--- config.mk ---
export PLATFORM = asap7
export DESIGN_NAME = fetch_unit_flat
export DESIGN_NICKNAME = d
export VERILOG_FILES = /design/src/rtl/fetch_unit_pkg.sv /design/src/rtl/fetch_unit_if.sv /design/src/rtl/fetch_cycle_counter.sv /design/src/rtl/fetch_unit.sv /design/src/flat_wrapper.sv
export SDC_FILE = /design/constraint.sdc
export NUM_CORES = 1
export LEC_CHECK = 0
export ABC_AREA = 0
export ABC_CLOCK_PERIOD_IN_PS = 520
export BUFFER_PORTS_ARGS = -buffer_cell BUFx2_ASAP7_75t_R
export CAP_MARGIN = 25
export CORE_MARGIN = 2
export CORE_UTILIZATION = 45
export CORNER = TC
export CTS_CLUSTER_DIAMETER = 5
export CTS_CLUSTER_SIZE = 8
export DETAILED_ROUTE_END_ITERATION = 16
export PLACE_DENSITY_LB_ADDON = 0.3
export SYNTH_ARGS = -nofsm -noshare
export SYNTH_HDL_FRONTEND = slang
export SYNTH_SLANG_ARGS = --single-unit
--- constraint.sdc ---
# times in ps, capacitances in fF
create_clock -name Clk -period 520 [get_ports Clk]
set_input_delay 104 -clock Clk [delete_from_list [all_inputs] [get_ports Clk]]
set_output_delay 104 -clock Clk [all_outputs]
set_load 2 [all_outputs]
--- src/rtl/fetch_unit_pkg.sv ---
// Shared definitions for the fetch stage, instruction ROM and jump LUT.
package fetch_unit_pkg;

  localparam int unsigned PC_W_DEFAULT  = 10;
  localparam int unsigned CNT_W_DEFAULT = 16;

  typedef enum logic [1:0] {
    IDLE = 2'd0,
    RUN  = 2'd1,
    HALT = 2'd2
  } fetch_state_t;

endpackage

--- src/rtl/fetch_unit_if.sv ---
// Fetch-stage handshake bundle: run control in, PC and status out.
// CycleCount exists only when FETCH_CYCLE_COUNT_EN is defined.
interface fetch_unit_if #(
  parameter int unsigned PC_W  = fetch_unit_pkg::PC_W_DEFAULT,
  parameter int unsigned CNT_W = fetch_unit_pkg::CNT_W_DEFAULT
);

  logic             Start;
  logic [PC_W-1:0]  StartAddr;
  logic             BranchEn;
  logic [PC_W-1:0]  Target;
  logic             Ack;
  logic [PC_W-1:0]  ProgCtr;
  logic             Running;
  logic             Done;
  logic             PcWrap;
`ifdef FETCH_CYCLE_COUNT_EN
  logic [CNT_W-1:0] CycleCount;
`endif

  // Testbench / decoder side
  modport master (
    output Start, StartAddr, BranchEn, Target, Ack,
    input  ProgCtr, Running, Done, PcWrap
`ifdef FETCH_CYCLE_COUNT_EN
    , input CycleCount
`endif
  );

  // Fetch unit side
  modport slave (
    input  Start, StartAddr, BranchEn, Target, Ack,
    output ProgCtr, Running, Done, PcWrap
`ifdef FETCH_CYCLE_COUNT_EN
    , output CycleCount
`endif
  );

endinterface

--- src/rtl/fetch_cycle_counter.sv ---
// Saturating up-counter with synchronous clear; counts RUN cycles.
module fetch_cycle_counter #(
  parameter int unsigned CNT_W = fetch_unit_pkg::CNT_W_DEFAULT
) (
  input  logic             clk,
  input  logic             rst,
  input  logic             clear,
  input  logic             enable,
  output logic [CNT_W-1:0] count
);

  localparam logic [CNT_W-1:0] CNT_MAX = '1;

  // Clear wins over enable; stick at the maximum instead of wrapping
  always_ff @(posedge clk) begin
    if (rst || clear) begin
      count <= '0;
    end else if (enable && (count != CNT_MAX)) begin
      count <= count + CNT_W'(1);
    end
  end

endmodule

--- src/rtl/fetch_unit.sv ---
// Program-counter stage: IDLE/RUN/HALT sequencing around Start/Ack.
// Optional RUN-cycle counter enabled by FETCH_CYCLE_COUNT_EN.
module fetch_unit
  import fetch_unit_pkg::*;
#(
  parameter int unsigned PC_W  = PC_W_DEFAULT,
  parameter int unsigned CNT_W = CNT_W_DEFAULT
) (
  input  logic          Clk,
  input  logic          Reset,
  fetch_unit_if.slave   bus
);

  localparam logic [PC_W-1:0] PC_MAX = '1;

  fetch_state_t    state;
  logic [PC_W-1:0] prog_ctr;
  logic            running;
  logic            done;
  logic            pc_wrap;

  // Run-control FSM; Start overrides everything except Reset
  always_ff @(posedge Clk) begin
    if (Reset) begin
      state    <= IDLE;
      prog_ctr <= '0;
      running  <= 1'b0;
      done     <= 1'b0;
      pc_wrap  <= 1'b0;
    end else begin
      pc_wrap <= 1'b0;
      if (bus.Start) begin
        state    <= RUN;
        prog_ctr <= bus.StartAddr;
        running  <= 1'b1;
        done     <= 1'b0;
      end else begin
        case (state)
          RUN: begin
            if (bus.Ack) begin
              // Done instruction's address stays on the ROM bus
              state   <= HALT;
              running <= 1'b0;
              done    <= 1'b1;
            end else if (bus.BranchEn) begin
              prog_ctr <= bus.Target;
            end else begin
              prog_ctr <= prog_ctr + PC_W'(1);
              pc_wrap  <= (prog_ctr == PC_MAX);
            end
          end
          default: begin
          end
        endcase
      end
    end
  end

  assign bus.ProgCtr = prog_ctr;
  assign bus.Running = running;
  assign bus.Done    = done;
  assign bus.PcWrap  = pc_wrap;

`ifdef FETCH_CYCLE_COUNT_EN
  logic [CNT_W-1:0] cycle_count;

  fetch_cycle_counter #(
    .CNT_W (CNT_W)
  ) u_cycle_counter (
    .clk    (Clk),
    .rst    (Reset),
    .clear  (bus.Start),
    .enable (state == RUN),
    .count  (cycle_count)
  );

  assign bus.CycleCount = cycle_count;
`endif

endmodule
--- src/flat_wrapper.sv ---
// flat-port wrapper written by rule: the top's interface ports become plain ports
module fetch_unit_flat import fetch_unit_pkg::*;
#(
  parameter int unsigned PC_W  = PC_W_DEFAULT,
  parameter int unsigned CNT_W = CNT_W_DEFAULT
)
  (Clk, Reset, bus_Start, bus_StartAddr, bus_BranchEn, bus_Target, bus_Ack, bus_ProgCtr, bus_Running, bus_Done, bus_PcWrap);
  fetch_unit_if #(.PC_W(PC_W), .CNT_W(CNT_W)) bus_i ();
  input  logic Clk;
  input  logic Reset;
  input wire logic [$bits(bus_i.Start)-1:0] bus_Start;
  input wire logic [$bits(bus_i.StartAddr)-1:0] bus_StartAddr;
  input wire logic [$bits(bus_i.BranchEn)-1:0] bus_BranchEn;
  input wire logic [$bits(bus_i.Target)-1:0] bus_Target;
  input wire logic [$bits(bus_i.Ack)-1:0] bus_Ack;
  output wire logic [$bits(bus_i.ProgCtr)-1:0] bus_ProgCtr;
  output wire logic [$bits(bus_i.Running)-1:0] bus_Running;
  output wire logic [$bits(bus_i.Done)-1:0] bus_Done;
  output wire logic [$bits(bus_i.PcWrap)-1:0] bus_PcWrap;
  assign bus_i.Start = bus_Start;
  assign bus_i.StartAddr = bus_StartAddr;
  assign bus_i.BranchEn = bus_BranchEn;
  assign bus_i.Target = bus_Target;
  assign bus_i.Ack = bus_Ack;
  assign bus_ProgCtr = bus_i.ProgCtr;
  assign bus_Running = bus_i.Running;
  assign bus_Done = bus_i.Done;
  assign bus_PcWrap = bus_i.PcWrap;
  fetch_unit #(.PC_W(PC_W), .CNT_W(CNT_W)) u_core (.Clk(Clk), .Reset(Reset), .bus(bus_i));
endmodule
# Word level (Yosys, flattened, before mapping)
# Index checks and enable logic that the tools add are counted.
[classes]
mux = 10
reduce_logical = 7
eq_ne = 3
n_addsub = 1
bitwise = 1
[ops]
columns = ["op", "count"]
rows = [
  ["$mux W10", 4],
  ["$add A10 B1 Y10 const B", 1],
  ["$eq A10 B10 Y1 const B", 1],
  ["$mux W1", 6],
  ["$reduce_and A2 Y1", 3],
  ["$reduce_or A5 Y1", 1],
  ["$reduce_bool A2 Y1", 2],
  ["$eq A2 B1 Y1 const B", 1],
  ["$ne A2 B2 Y1 const B", 1],
  ["$reduce_or A2 Y1", 1],
  ["$not A1 Y1", 1],
]
[totals]
in_bits = 25
elab_cells = 27
reg_bits = 14
output_inout_bits = 13

# Logic depth before layout (Yosys ltp)
# Gate-level depths: netlist of the first run.
[depth]
depth_word = 5
mapped_depth = 5
depth_no_buf = 4

# Worst setup path after synthesis of the first run
# No wires, ideal clock.
[synth_path]
kind = "input port to flip-flop"
from = "input bus_Start"
to = "register u_core.prog_ctr[9], in the netlist u_core.bus.ProgCtr[9]"
path_buffers = 1
setup_ps = 20.0
t_arrival_ps = 248.0
path_stages = 5
required_ps = 500.0
path_slack_ps = 252.0
path_cell_list = "BUFx2 -> INVx2 -> OR2x2 -> AND5x1 -> OA31x2"
[synth_via]
elab_chain_cells = 2
elab_cells_between_ends = 4
classes_between = "1 x eq/ne; 1 x mux; 2 x reduce/logical"
[synth_lines]
columns = ["item", "line_no", "rtl"]
rows = [
  ["start: declaration", "flat_wrapper.sv:11", "input wire logic [$bits(bus_i.Start)-1:0] bus_Start;"],
  ["$ne A2 B2 Y1 (no line) / $reduce_bool A2 Y1 (equally long branches)", "--", ""],
  ["$reduce_and A2 Y1 (no line)", "--", ""],
  ["end signal: assignment", "fetch_unit.sv:34", "prog_ctr <= bus.StartAddr;"],
  ["end signal: assignment", "fetch_unit.sv:46", "prog_ctr <= bus.Target;"],
  ["end signal: assignment", "fetch_unit.sv:48", "prog_ctr <= prog_ctr + PC_W'(1);"],
  ["end: declaration", "fetch_unit.sv:17", "logic [PC_W-1:0] prog_ctr;"],
]
# Several ways; a longest one is shown, not always the timed one.
# A chain may end at the register's enable or synchronous reset.

==> run_summary.xml, run 1 <==
<?xml version="1.0" encoding="UTF-8"?>
<metrics>
  <group name="global_route">
    <metric name="via_count_of_the_first_global_routing_pass" unit="">1171</metric>
    <metric name="gr-total-overflow" unit="">0</metric>
    <metric name="track_usage" unit="%">4.80</metric>
    <metric name="pin_count_of_the_biggest_net_entering_global_routing" unit="">19</metric>
    <metric name="global_route_wire_length_before_repair" unit="um">576</metric>
  </group>
  <group name="floorplanning">
    <metric name="design.core.area" unit="sq um">30.3</metric>
    <metric name="die_area" unit="sq um">93.6</metric>
    <metric name="ios" unit="">38</metric>
    <metric name="start_util" unit="%">47.8</metric>
    <metric name="chipHeight" unit="um">9.67</metric>
    <metric name="die_w" unit="um">9.67</metric>
    <metric name="placementRows" unit="">20</metric>
  </group>
  <group name="timing">
    <metric name="setup_clock_skew_after_layout" unit="ps">2.55</metric>
    <metric name="fin_ws" unit="ps">244</metric>
    <metric name="setup_viol" unit="">0</metric>
    <metric name="report.final.hold_viol_count" unit="">0</metric>
    <metric name="slew_headroom" unit="%">76.9</metric>
    <metric name="totalNegativeSetupSlack" unit="ps">0</metric>
    <metric name="worst-slew-pin-transition" unit="ps">74.0</metric>
    <metric name="fmax" unit="GHz">3.62</metric>
    <metric name="final.period_utilization" unit="%">53.1</metric>
    <metric name="final.min_clock_period" unit="ps">276</metric>
    <metric name="final_max_slew_viol_count" unit="">0</metric>
    <metric name="grt_setup_unrepaired" unit="">no</metric>
  </group>
  <group name="min_path">
    <metric name="hold_path_depth" unit="">2</metric>
    <metric name="hold_path_class" unit="">reg -&gt; reg</metric>
    <metric name="min_from" unit="">u_core.bus.ProgCtr[9]</metric>
    <metric name="whs_endpoint" unit="">u_core.bus.PcWrap</metric>
  </group>
  <group name="synth">
    <metric name="synth-xor-area-share" unit="%">2.21</metric>
    <metric name="synth_cell_types" unit="">30</metric>
    <metric name="seq_area_frac_synth" unit="%">26.2</metric>
    <metric name="synth_compound_gate_area_share" unit="%">35.3</metric>
    <metric name="ys_seq_elements" unit="">13</metric>
    <metric name="cell_count_after_synthesis" unit="">120</metric>
    <metric name="simple_gate_portion_of_the_synthesized_area" unit="%">24.4</metric>
    <metric name="async_reset_ff_share" unit="%">0</metric>
    <metric name="synthFlopType" unit="">DFFHQNx1_ASAP7_75t_R</metric>
    <metric name="combinational_family_with_the_most_area_after_synthesis" unit="">compound AO/OA/AOI/OAI gates</metric>
    <metric name="synth-adder-area-share" unit="%">0</metric>
    <metric name="syn_area_per_cell" unit="sq um">0.121</metric>
    <metric name="synth-warning-count" unit="">1</metric>
    <metric name="synth_nets" unit="">145</metric>
    <metric name="synth_area" unit="sq um">14.5</metric>
  </group>
  <group name="setup_path">
    <metric name="cp_slowest_cell" unit="">DFFHQNx1_ASAP7_75t_R</metric>
    <metric name="setup.worst_path.start_class" unit="">flip-flop</metric>
    <metric name="critical-path-max-stage-delay" unit="ps">79</metric>
    <metric name="ff2ff_setup_slack" unit="ps">267</metric>
    <metric name="ff2ff_path_depth" unit="">4</metric>
    <metric name="critPathMaxFanout" unit="">7</metric>
    <metric name="path_cells" unit="">INVx2 -&gt; BUFx2</metric>
    <metric name="worst_ep_required_time" unit="ps">416</metric>
    <metric name="r2r_start" unit="">u_core.bus.ProgCtr[0]</metric>
    <metric name="timing.critical_path.arrival" unit="ps">172</metric>
    <metric name="timing.critical_path.to_type" unit="">primary output</metric>
    <metric name="timing_worst_setup_path_type" unit="">reg -&gt; out</metric>
    <metric name="worst_r2r_endpoint" unit="">u_core.bus.PcWrap</metric>
  </group>
  <group name="final_layout">
    <metric name="layout-drive-gt1-share" unit="%">49.0</metric>
    <metric name="n_antenna_cell" unit="">0</metric>
    <metric name="final_common_cell" unit="">BUFx2_ASAP7_75t_R</metric>
    <metric name="layout_common_cells" unit="">41 x BUFx2_ASAP7_75t_R, 18 x INVx1_ASAP7_75t_R, 13 x DFFHQNx1_ASAP7_75t_R, 7 x OA21x2_ASAP7_75t_R, 7 x AOI21x1_ASAP7_75t_R</metric>
    <metric name="post-route-util" unit="%">59.2</metric>
    <metric name="syn2layout_area_growth" unit="%">23.8</metric>
    <metric name="layoutNonFillerInstCount" unit="">193</metric>
    <metric name="final.fill_count" unit="">177</metric>
    <metric name="final_area" unit="sq um">17.9</metric>
    <metric name="nets" unit="">179</metric>
  </group>
  <group name="place">
    <metric name="io_buffers" unit="">37</metric>
    <metric name="gp_congestion" unit="">0.498</metric>
    <metric name="detailed_place.area" unit="sq um">17.7</metric>
    <metric name="place_hpwl" unit="um">284</metric>
    <metric name="pre_cts_slack" unit="ps">216</metric>
    <metric name="numPlacedInstances" unit="">189</metric>
  </group>
  <group name="clocking">
    <metric name="postCtsSetupRepairBufs" unit="">0</metric>
    <metric name="clkLatencyLatePin" unit="ps">42</metric>
    <metric name="post_cts_resized" unit="">0</metric>
    <metric name="tritoncts" unit="">built</metric>
    <metric name="clockBufferDepth" unit="">2</metric>
    <metric name="cts.sink_count" unit="">13</metric>
    <metric name="cts_root_buf" unit="">BUFx2_ASAP7_75t_R</metric>
    <metric name="cts-hold-fix-buffers" unit="">0</metric>
    <metric name="htreeDepth" unit="">1</metric>
    <metric name="clk_pin_slew_worst_paths" unit="ps">26</metric>
    <metric name="cts_buffers" unit="">3</metric>
  </group>
  <group name="detailed_routing">
    <metric name="drtPass1Iterations" unit="">3</metric>
    <metric name="vias" unit="">1235</metric>
    <metric name="route.detailed.vias_per_inst" unit="">6.40</metric>
    <metric name="first_iter_violations" unit="">39</metric>
    <metric name="post-route-drc-count" unit="">0</metric>
    <metric name="drtAntennaViolNets" unit="">0</metric>
    <metric name="wirelength" unit="um">353</metric>
    <metric name="wire_length_per_cell" unit="um">1.83</metric>
  </group>
  <group name="power_and_ir_drop">
    <metric name="power_per_cell_area" unit="mW/mm^2">4190</metric>
    <metric name="worst_ir_drop_on_vdd" unit="mV">2.30</metric>
    <metric name="leakage" unit="nW">13.5</metric>
  </group>
  <group name="job">
    <metric name="cap_viol_max_count" unit="">0</metric>
  </group>
  <group name="status">
    <metric name="outcome" unit="">finished, final reports clean</metric>
  </group>
</metrics>
registers in the layout (all words and copies together), names as in the netlist:
signal	cells
u_core.bus.PcWrap	1
u_core.bus.ProgCtr	10
u_core.state	1
u_core.bus.Running	1
through the flow:
stage                     hold WS (ps)  total power, mW
after floorplan                   66.9           0.0523
after global placement            71.1           0.0582
after detailed placement          69.2           0.0583
after CTS                         70.2           0.0754
after global routing              71.8           0.0778
final                             69.8           0.0752
cell families (layout without fill, tap and decap cells):
group | after synthesis | in the layout
AOI/OAI and AO/OA | 39 | 39
xor gates and xnor gates | 2 | 2
buffers and inverters | 30 | 63
DFF | 13 | 13
and+or+nand+nor | 36 | 36
routing by layer:
layer | GRT usage (%) | vias to the layer above | wire (um)
M1 | - | 497 | -
M2 | 11.0 | 627 | 127
M3 | 8.64 | 90 | 161
M4 | 2.18 | 21 | 43
M5 | 1.71 | 0 | 20
M6 | 0 | 0 | 0
M7 | 0 | - | 0
power by group:
group / switching (mW) / total, mW / internal (mW)
combinational: 0.0104 / 0.0223 / 0.0119
clock: 0.0103 / 0.0181 / 0.00783
sequential: 0.00306 / 0.0347 / 0.0317
worst max-delay path: cells and delay by family, from the launching register on:
| kind | cells | cell delay [ps] |
|---|---|---|
| buffers and inverters | 2 | 51 |
| DFF | 1 | 79 |
how the worst max path moves through the flow:
stage,to,slack (ps),cells after the start,startpoint
after floorplan,u_core.bus.ProgCtr[9],252,5,bus_Start
after global placement,u_core.bus.ProgCtr[9],219,5,bus_BranchEn
after detailed placement,u_core.bus.ProgCtr[9],216,5,bus_BranchEn
after CTS,bus_ProgCtr[0],244,2,u_core.bus.ProgCtr[0]
after global routing,bus_ProgCtr[0],236,2,u_core.bus.ProgCtr[0]
final,bus_Done,244,2,u_core.state[1]
cell usage after synthesis (2+ instances only):
| master | n | share of area, % |
|---|---|---|
| OA21x2_ASAP7_75t_R | 7 | 4.9 |
| OAI21x1_ASAP7_75t_R | 2 | 1.6 |
| AND2x2_ASAP7_75t_R | 4 | 2.4 |
| DFFHQNx1_ASAP7_75t_R | 13 | 26 |
| INVx2_ASAP7_75t_R | 4 | 1.6 |
| INVx1_ASAP7_75t_R | 18 | 5.4 |
| OR5x1_ASAP7_75t_R | 3 | 2.4 |
| OA31x2_ASAP7_75t_R | 5 | 7.5 |
| BUFx3_ASAP7_75t_R | 3 | 1.8 |
| NOR2x1_ASAP7_75t_R | 2 | 1.2 |
| OR2x2_ASAP7_75t_R | 5 | 3.0 |
| NAND2x1_ASAP7_75t_R | 3 | 1.8 |
| OR3x1_ASAP7_75t_R | 6 | 3.6 |
| AND3x1_ASAP7_75t_R | 3 | 1.8 |
| XNOR2x2_ASAP7_75t_R | 2 | 2.2 |
| OA211x2_ASAP7_75t_R | 3 | 2.4 |
| AND5x1_ASAP7_75t_R | 4 | 3.2 |
| BUFx2_ASAP7_75t_R | 4 | 2.0 |
| AO221x1_ASAP7_75t_R | 5 | 5.0 |
| AOI21x1_ASAP7_75t_R | 7 | 5.6 |
| AO21x1_ASAP7_75t_R | 6 | 3.6 |
| OR4x1_ASAP7_75t_R | 3 | 2.1 |
final cells by class:
type                       count  area (sq um)  area share, %
multi-input combinational     77          8.98           50.0
sequential                    13          3.79           21.1
timing repair buffer          37          2.70           15.0
inverter                      22          1.02           5.69
tap                           40          1.17           6.50
clock buffer                   4         0.292           1.62
Note: power is estimated with default switching activity, not from simulation.
==> run 2, diff against run 1 <==
ABC_CLOCK_PERIOD_IN_PS = 250   (was 520)
clock period = 250 ps   (was 520 ps; I/O delays follow)
==> run_summary.xml, run 2 (synthesis gave the netlist of run 1 again) <==
<?xml version="1.0" encoding="UTF-8"?>
<metrics>
  <group name="detailed_routing">
    <metric name="wirelength" unit="um">376</metric>
    <metric name="wire_length_per_cell" unit="um">1.86</metric>
    <metric name="drtAntennaViolNets" unit="">0</metric>
    <metric name="first_iter_violations" unit="">32</metric>
    <metric name="route.detailed.vias_per_inst" unit="">6.51</metric>
    <metric name="vias" unit="">1315</metric>
    <metric name="drtPass1Iterations" unit="">3</metric>
    <metric name="post-route-drc-count" unit="">0</metric>
  </group>
  <group name="place">
    <metric name="io_buffers" unit="">37</metric>
    <metric name="numPlacedInstances" unit="">198</metric>
    <metric name="pre_cts_slack" unit="ps">16.2</metric>
    <metric name="gp_congestion" unit="">0.496</metric>
    <metric name="place_hpwl" unit="um">309</metric>
  </group>
  <group name="final_layout">
    <metric name="syn2layout_area_growth" unit="%">29.3</metric>
    <metric name="nets" unit="">188</metric>
    <metric name="post-route-util" unit="%">61.8</metric>
    <metric name="layout-drive-gt1-share" unit="%">51.9</metric>
    <metric name="largest_register_ff_count" unit="">10</metric>
    <metric name="n_antenna_cell" unit="">0</metric>
    <metric name="final_common_cell" unit="">BUFx2_ASAP7_75t_R</metric>
    <metric name="layoutNonFillerInstCount" unit="">202</metric>
    <metric name="layout_common_cells" unit="">41 x BUFx2_ASAP7_75t_R, 18 x INVx1_ASAP7_75t_R, 13 x DFFHQNx1_ASAP7_75t_R, 9 x BUFx3_ASAP7_75t_R</metric>
  </group>
  <group name="floorplanning">
    <metric name="placementRows" unit="">20</metric>
    <metric name="start_util" unit="%">47.8</metric>
    <metric name="die_w" unit="um">9.67</metric>
    <metric name="die_area" unit="sq um">93.6</metric>
    <metric name="chipHeight" unit="um">9.67</metric>
    <metric name="ios" unit="">38</metric>
    <metric name="design.core.area" unit="sq um">30.3</metric>
  </group>
  <group name="min_path">
    <metric name="whs_endpoint" unit="">u_core.bus.Running</metric>
    <metric name="min_from" unit="">Reset</metric>
    <metric name="hold_path_class" unit="">in -&gt; reg</metric>
    <metric name="hold_path_depth" unit="">2</metric>
  </group>
  <group name="timing">
    <metric name="slew_headroom" unit="%">81.0</metric>
    <metric name="grt_setup_unrepaired" unit="">no</metric>
    <metric name="report.final.hold_viol_count" unit="">0</metric>
    <metric name="worst-slew-pin-transition" unit="ps">60.7</metric>
    <metric name="totalNegativeSetupSlack" unit="ps">0</metric>
    <metric name="final_max_slew_viol_count" unit="">0</metric>
    <metric name="setup_viol" unit="">0</metric>
    <metric name="setup_clock_skew_after_layout" unit="ps">2.47</metric>
    <metric name="final.period_utilization" unit="%">92.9</metric>
    <metric name="fin_ws" unit="ps">17.8</metric>
    <metric name="final.min_clock_period" unit="ps">232</metric>
    <metric name="fmax" unit="GHz">4.31</metric>
  </group>
  <group name="setup_path">
    <metric name="timing_worst_setup_path_type" unit="">reg -&gt; reg</metric>
    <metric name="ff2ff_setup_slack" unit="ps">18</metric>
    <metric name="worst_r2r_endpoint" unit="">u_core.bus.PcWrap</metric>
    <metric name="ff2ff_path_depth" unit="">4</metric>
    <metric name="r2r_start" unit="">u_core.bus.ProgCtr[0]</metric>
    <metric name="critPathMaxFanout" unit="">5</metric>
    <metric name="worst_ep_required_time" unit="ps">284</metric>
    <metric name="timing.critical_path.to_type" unit="">flip-flop</metric>
    <metric name="setup.worst_path.start" unit="">u_core.bus.ProgCtr[0]</metric>
    <metric name="setup.worst_path.start_class" unit="">flip-flop</metric>
    <metric name="timing.critical_path.arrival" unit="ps">266</metric>
  </group>
  <group name="clocking">
    <metric name="clkLatencyLatePin" unit="ps">42</metric>
    <metric name="cts_root_buf" unit="">BUFx2_ASAP7_75t_R</metric>
    <metric name="clockBufferDepth" unit="">2</metric>
    <metric name="cts.sink_count" unit="">13</metric>
    <metric name="post_cts_resized" unit="">0</metric>
    <metric name="htreeDepth" unit="">1</metric>
    <metric name="cts-hold-fix-buffers" unit="">0</metric>
    <metric name="clk_pin_slew_worst_paths" unit="ps">26</metric>
    <metric name="cts_buffers" unit="">3</metric>
    <metric name="postCtsSetupRepairBufs" unit="">0</metric>
    <metric name="tritoncts" unit="">built</metric>
  </group>
  <group name="status">
    <metric name="outcome" unit="">finished, final reports clean</metric>
  </group>
  <group name="power_and_ir_drop">
    <metric name="worst_ir_drop_on_vdd" unit="mV">4.87</metric>
    <metric name="power_per_cell_area" unit="mW/mm^2">8550</metric>
    <metric name="total_power" unit="mW">0.160</metric>
    <metric name="leakage" unit="nW">14.7</metric>
  </group>
  <group name="global_route">
    <metric name="track_usage" unit="%">4.95</metric>
    <metric name="pin_count_of_the_biggest_net_entering_global_routing" unit="">14</metric>
    <metric name="global_route_wire_length_before_repair" unit="um">593</metric>
    <metric name="via_count_of_the_first_global_routing_pass" unit="">1235</metric>
    <metric name="gr-total-overflow" unit="">0</metric>
  </group>
  <group name="job">
    <metric name="cap_viol_max_count" unit="">0</metric>
  </group>
</metrics>
## run 2: metal layers
metal  GRT usage (%)  vias up  wire length, um
M1                 -      515                -
M2              10.6      701              138
M3              9.18       76              169
M4              2.49       23               43
M5              1.98        0               24
M6                 0        0                0
M7                 0        -                0
## run 2: how the worst max path moves through the flow
stage | endpoint | cells after the start
after detailed placement | u_core.bus.PcWrap | 4
after global placement | u_core.bus.PcWrap | 4
after CTS | u_core.bus.PcWrap | 4
after global routing | u_core.bus.PcWrap | 4
final | u_core.bus.PcWrap | 4
after floorplan | u_core.bus.PcWrap | 4
## run 2: critical path, cell delays in order (launching register included)
cell and delay (ps):
DFFHQNx1_ASAP7_75t_R 67, OR4x1_ASAP7_75t_R 55, OR3x1_ASAP7_75t_R 41, OR5x1_ASAP7_75t_R 52, INVx2_ASAP7_75t_R 9
## run 2: cell type report
class,count,area (sq um)
flip-flops and latches,13,3.79
clock buffers,4,0.292
well taps,40,1.17
repair buffers,46,3.48
inverters,22,1.02
multi-input cells,77,8.98
fillers,182,11.6
## run 2: stage by stage
| step | cell area (sq um) | hold slack, ps |
|---|---|---|
| global route | 18.7 | 27.9 |
| floorplan | 14.5 | 59.2 |
| CTS | 18.7 | 28.4 |
| detailed placement | 18.4 | 69.4 |
| global placement | 18.4 | 71.1 |
| finish | 18.7 | 27.3 |
## run 2: where the power goes
part / leakage, nW / switching [mW] / total (mW) / internal [mW]
registers: 2.93 / 0.00405 / 0.0699 / 0.0659
logic: 11.5 / 0.0251 / 0.0529 / 0.0278
clock network: 0.273 / 0.0211 / 0.0374 / 0.0163
==> run 3, diff against run 2 <==
PLACE_DENSITY = 0.76   (was not set)
PLACE_DENSITY_LB_ADDON = not set   (was 0.3)
==> run_summary.xml, run 3 (synthesis gave the netlist of run 1 again) <==
<?xml version="1.0" encoding="UTF-8"?>
<metrics>
  <group name="place">
    <metric name="pre_cts_slack" unit="ps">16.3</metric>
    <metric name="gp_congestion" unit="">0.522</metric>
    <metric name="io_buffers" unit="">37</metric>
    <metric name="place_hpwl" unit="um">316</metric>
    <metric name="detailed_place.area" unit="sq um">18.5</metric>
  </group>
  <group name="detailed_routing">
    <metric name="post-route-drc-count" unit="">0</metric>
    <metric name="wirelength" unit="um">377</metric>
    <metric name="drtAntennaViolNets" unit="">0</metric>
    <metric name="first_iter_violations" unit="">26</metric>
    <metric name="drtPass1Iterations" unit="">3</metric>
    <metric name="route.detailed.vias_per_inst" unit="">6.44</metric>
    <metric name="wire_length_per_cell" unit="um">1.86</metric>
    <metric name="vias" unit="">1308</metric>
  </group>
  <group name="final_layout">
    <metric name="nets" unit="">189</metric>
    <metric name="final_common_cell" unit="">BUFx2_ASAP7_75t_R</metric>
    <metric name="layout-drive-gt1-share" unit="%">52.1</metric>
    <metric name="syn2layout_area_growth" unit="%">29.9</metric>
    <metric name="layout_common_cells" unit="">41 x BUFx2_ASAP7_75t_R, 18 x INVx1_ASAP7_75t_R, 13 x DFFHQNx1_ASAP7_75t_R, 10 x BUFx3_ASAP7_75t_R</metric>
    <metric name="n_antenna_cell" unit="">0</metric>
    <metric name="final.fill_count" unit="">181</metric>
    <metric name="largest_register_ff_count" unit="">10</metric>
    <metric name="final_area" unit="sq um">18.8</metric>
  </group>
  <group name="clocking">
    <metric name="clockBufferDepth" unit="">2</metric>
    <metric name="cts.sink_count" unit="">13</metric>
    <metric name="postCtsSetupRepairBufs" unit="">0</metric>
    <metric name="tritoncts" unit="">built</metric>
    <metric name="cts_buffers" unit="">3</metric>
    <metric name="clkLatencyLatePin" unit="ps">42</metric>
    <metric name="cts_root_buf" unit="">BUFx2_ASAP7_75t_R</metric>
    <metric name="htreeDepth" unit="">1</metric>
    <metric name="post_cts_resized" unit="">0</metric>
    <metric name="clk_pin_slew_worst_paths" unit="ps">25</metric>
    <metric name="cts-hold-fix-buffers" unit="">0</metric>
  </group>
  <group name="power_and_ir_drop">
    <metric name="leakage" unit="nW">14.9</metric>
    <metric name="worst_ir_drop_on_vdd" unit="mV">4.43</metric>
    <metric name="power_per_cell_area" unit="mW/mm^2">8450</metric>
  </group>
  <group name="timing">
    <metric name="final.min_clock_period" unit="ps">231</metric>
    <metric name="worst-slew-pin-transition" unit="ps">56.6</metric>
    <metric name="fin_ws" unit="ps">19.0</metric>
    <metric name="final.period_utilization" unit="%">92.4</metric>
    <metric name="final_max_slew_viol_count" unit="">0</metric>
    <metric name="report.final.hold_viol_count" unit="">0</metric>
    <metric name="setup_viol" unit="">0</metric>
    <metric name="setup_clock_skew_after_layout" unit="ps">3.53</metric>
    <metric name="fin_worst_hold_slack" unit="ps">28.9</metric>
    <metric name="fmax" unit="GHz">4.33</metric>
    <metric name="totalNegativeSetupSlack" unit="ps">0</metric>
    <metric name="grt_setup_unrepaired" unit="">no</metric>
    <metric name="slew_headroom" unit="%">82.3</metric>
  </group>
  <group name="min_path">
    <metric name="hold_path_class" unit="">in -&gt; reg</metric>
  </group>
  <group name="floorplanning">
    <metric name="chipHeight" unit="um">9.67</metric>
    <metric name="die_w" unit="um">9.67</metric>
    <metric name="ios" unit="">38</metric>
    <metric name="placementRows" unit="">20</metric>
    <metric name="die_area" unit="sq um">93.6</metric>
    <metric name="start_util" unit="%">47.8</metric>
    <metric name="design.core.area" unit="sq um">30.3</metric>
  </group>
  <group name="setup_path">
    <metric name="critPathMaxFanout" unit="">4</metric>
    <metric name="setup.worst_path.start_class" unit="">flip-flop</metric>
    <metric name="timing.critical_path.arrival" unit="ps">262</metric>
    <metric name="worst_ep_required_time" unit="ps">281</metric>
    <metric name="timing_worst_setup_path_type" unit="">reg -&gt; reg</metric>
    <metric name="timing.critical_path.to_type" unit="">flip-flop</metric>
  </group>
  <group name="global_route">
    <metric name="global_route_wire_length_before_repair" unit="um">577</metric>
    <metric name="via_count_of_the_first_global_routing_pass" unit="">1189</metric>
    <metric name="pin_count_of_the_biggest_net_entering_global_routing" unit="">13</metric>
    <metric name="track_usage" unit="%">4.89</metric>
    <metric name="gr-total-overflow" unit="">0</metric>
  </group>
  <group name="status">
    <metric name="outcome" unit="">finished, final reports clean</metric>
  </group>
  <group name="job">
    <metric name="cap_viol_max_count" unit="">0</metric>
  </group>
</metrics>
[run 3: final timing paths]
kind,start,to,slack [ps],cells past startpoint
worst min register to register,u_core.bus.ProgCtr[9],u_core.bus.PcWrap,70,2
worst min-delay path,Reset,u_core.bus.Running,29,2
worst max register to register,u_core.bus.ProgCtr[3],u_core.bus.PcWrap,19,4
worst max-delay path,u_core.bus.ProgCtr[3],u_core.bus.PcWrap,19,4
[run 3: worst max-delay path: stages, from the launching register on]
cell	delay, ps
DFFHQNx1_ASAP7_75t_R	64
OR4x1_ASAP7_75t_R	57
OR3x1_ASAP7_75t_R	40
OR5x1_ASAP7_75t_R	52
INVx2_ASAP7_75t_R	9
[run 3: layer usage]
layer	vias up	wire length (um)	track usage, %	share of wire, %
M1	517	-	-	-
M2	670	138	10.6	37
M3	103	161	8.87	43
M4	18	63	3.15	17
M5	0	14	1.30	3.7
M6	0	0	0	0
M7	-	0	0	0
[run 3: area by class of cell]
cell class	count	area [sq um]	share of cell area, %
Multi-Input combinational cell	77	8.98	47.7
Sequential cell	13	3.79	20.1
Timing Repair Buffer	47	3.57	19.0
Tap cell	40	1.17	6.20
Inverter	22	1.02	5.42
Clock buffer	4	0.292	1.55
[run 3: power by group]
part / total [mW] / internal (mW) / switching [mW] / leakage [nW]
clock network: 0.0358 / 0.0162 / 0.0195 / 0.273
logic: 0.0538 / 0.0280 / 0.0257 / 11.7
registers: 0.0695 / 0.0659 / 0.00360 / 2.93
[run 3: metrics by stage]
stage	utilization (%)	power, mW	std cells
floorplan	-	0.109	120
global route	62.1	0.165	203
finish	62.1	0.159	203
global placement	61.1	0.125	199
detailed placement	61.1	0.126	199
CTS	62.1	0.160	203
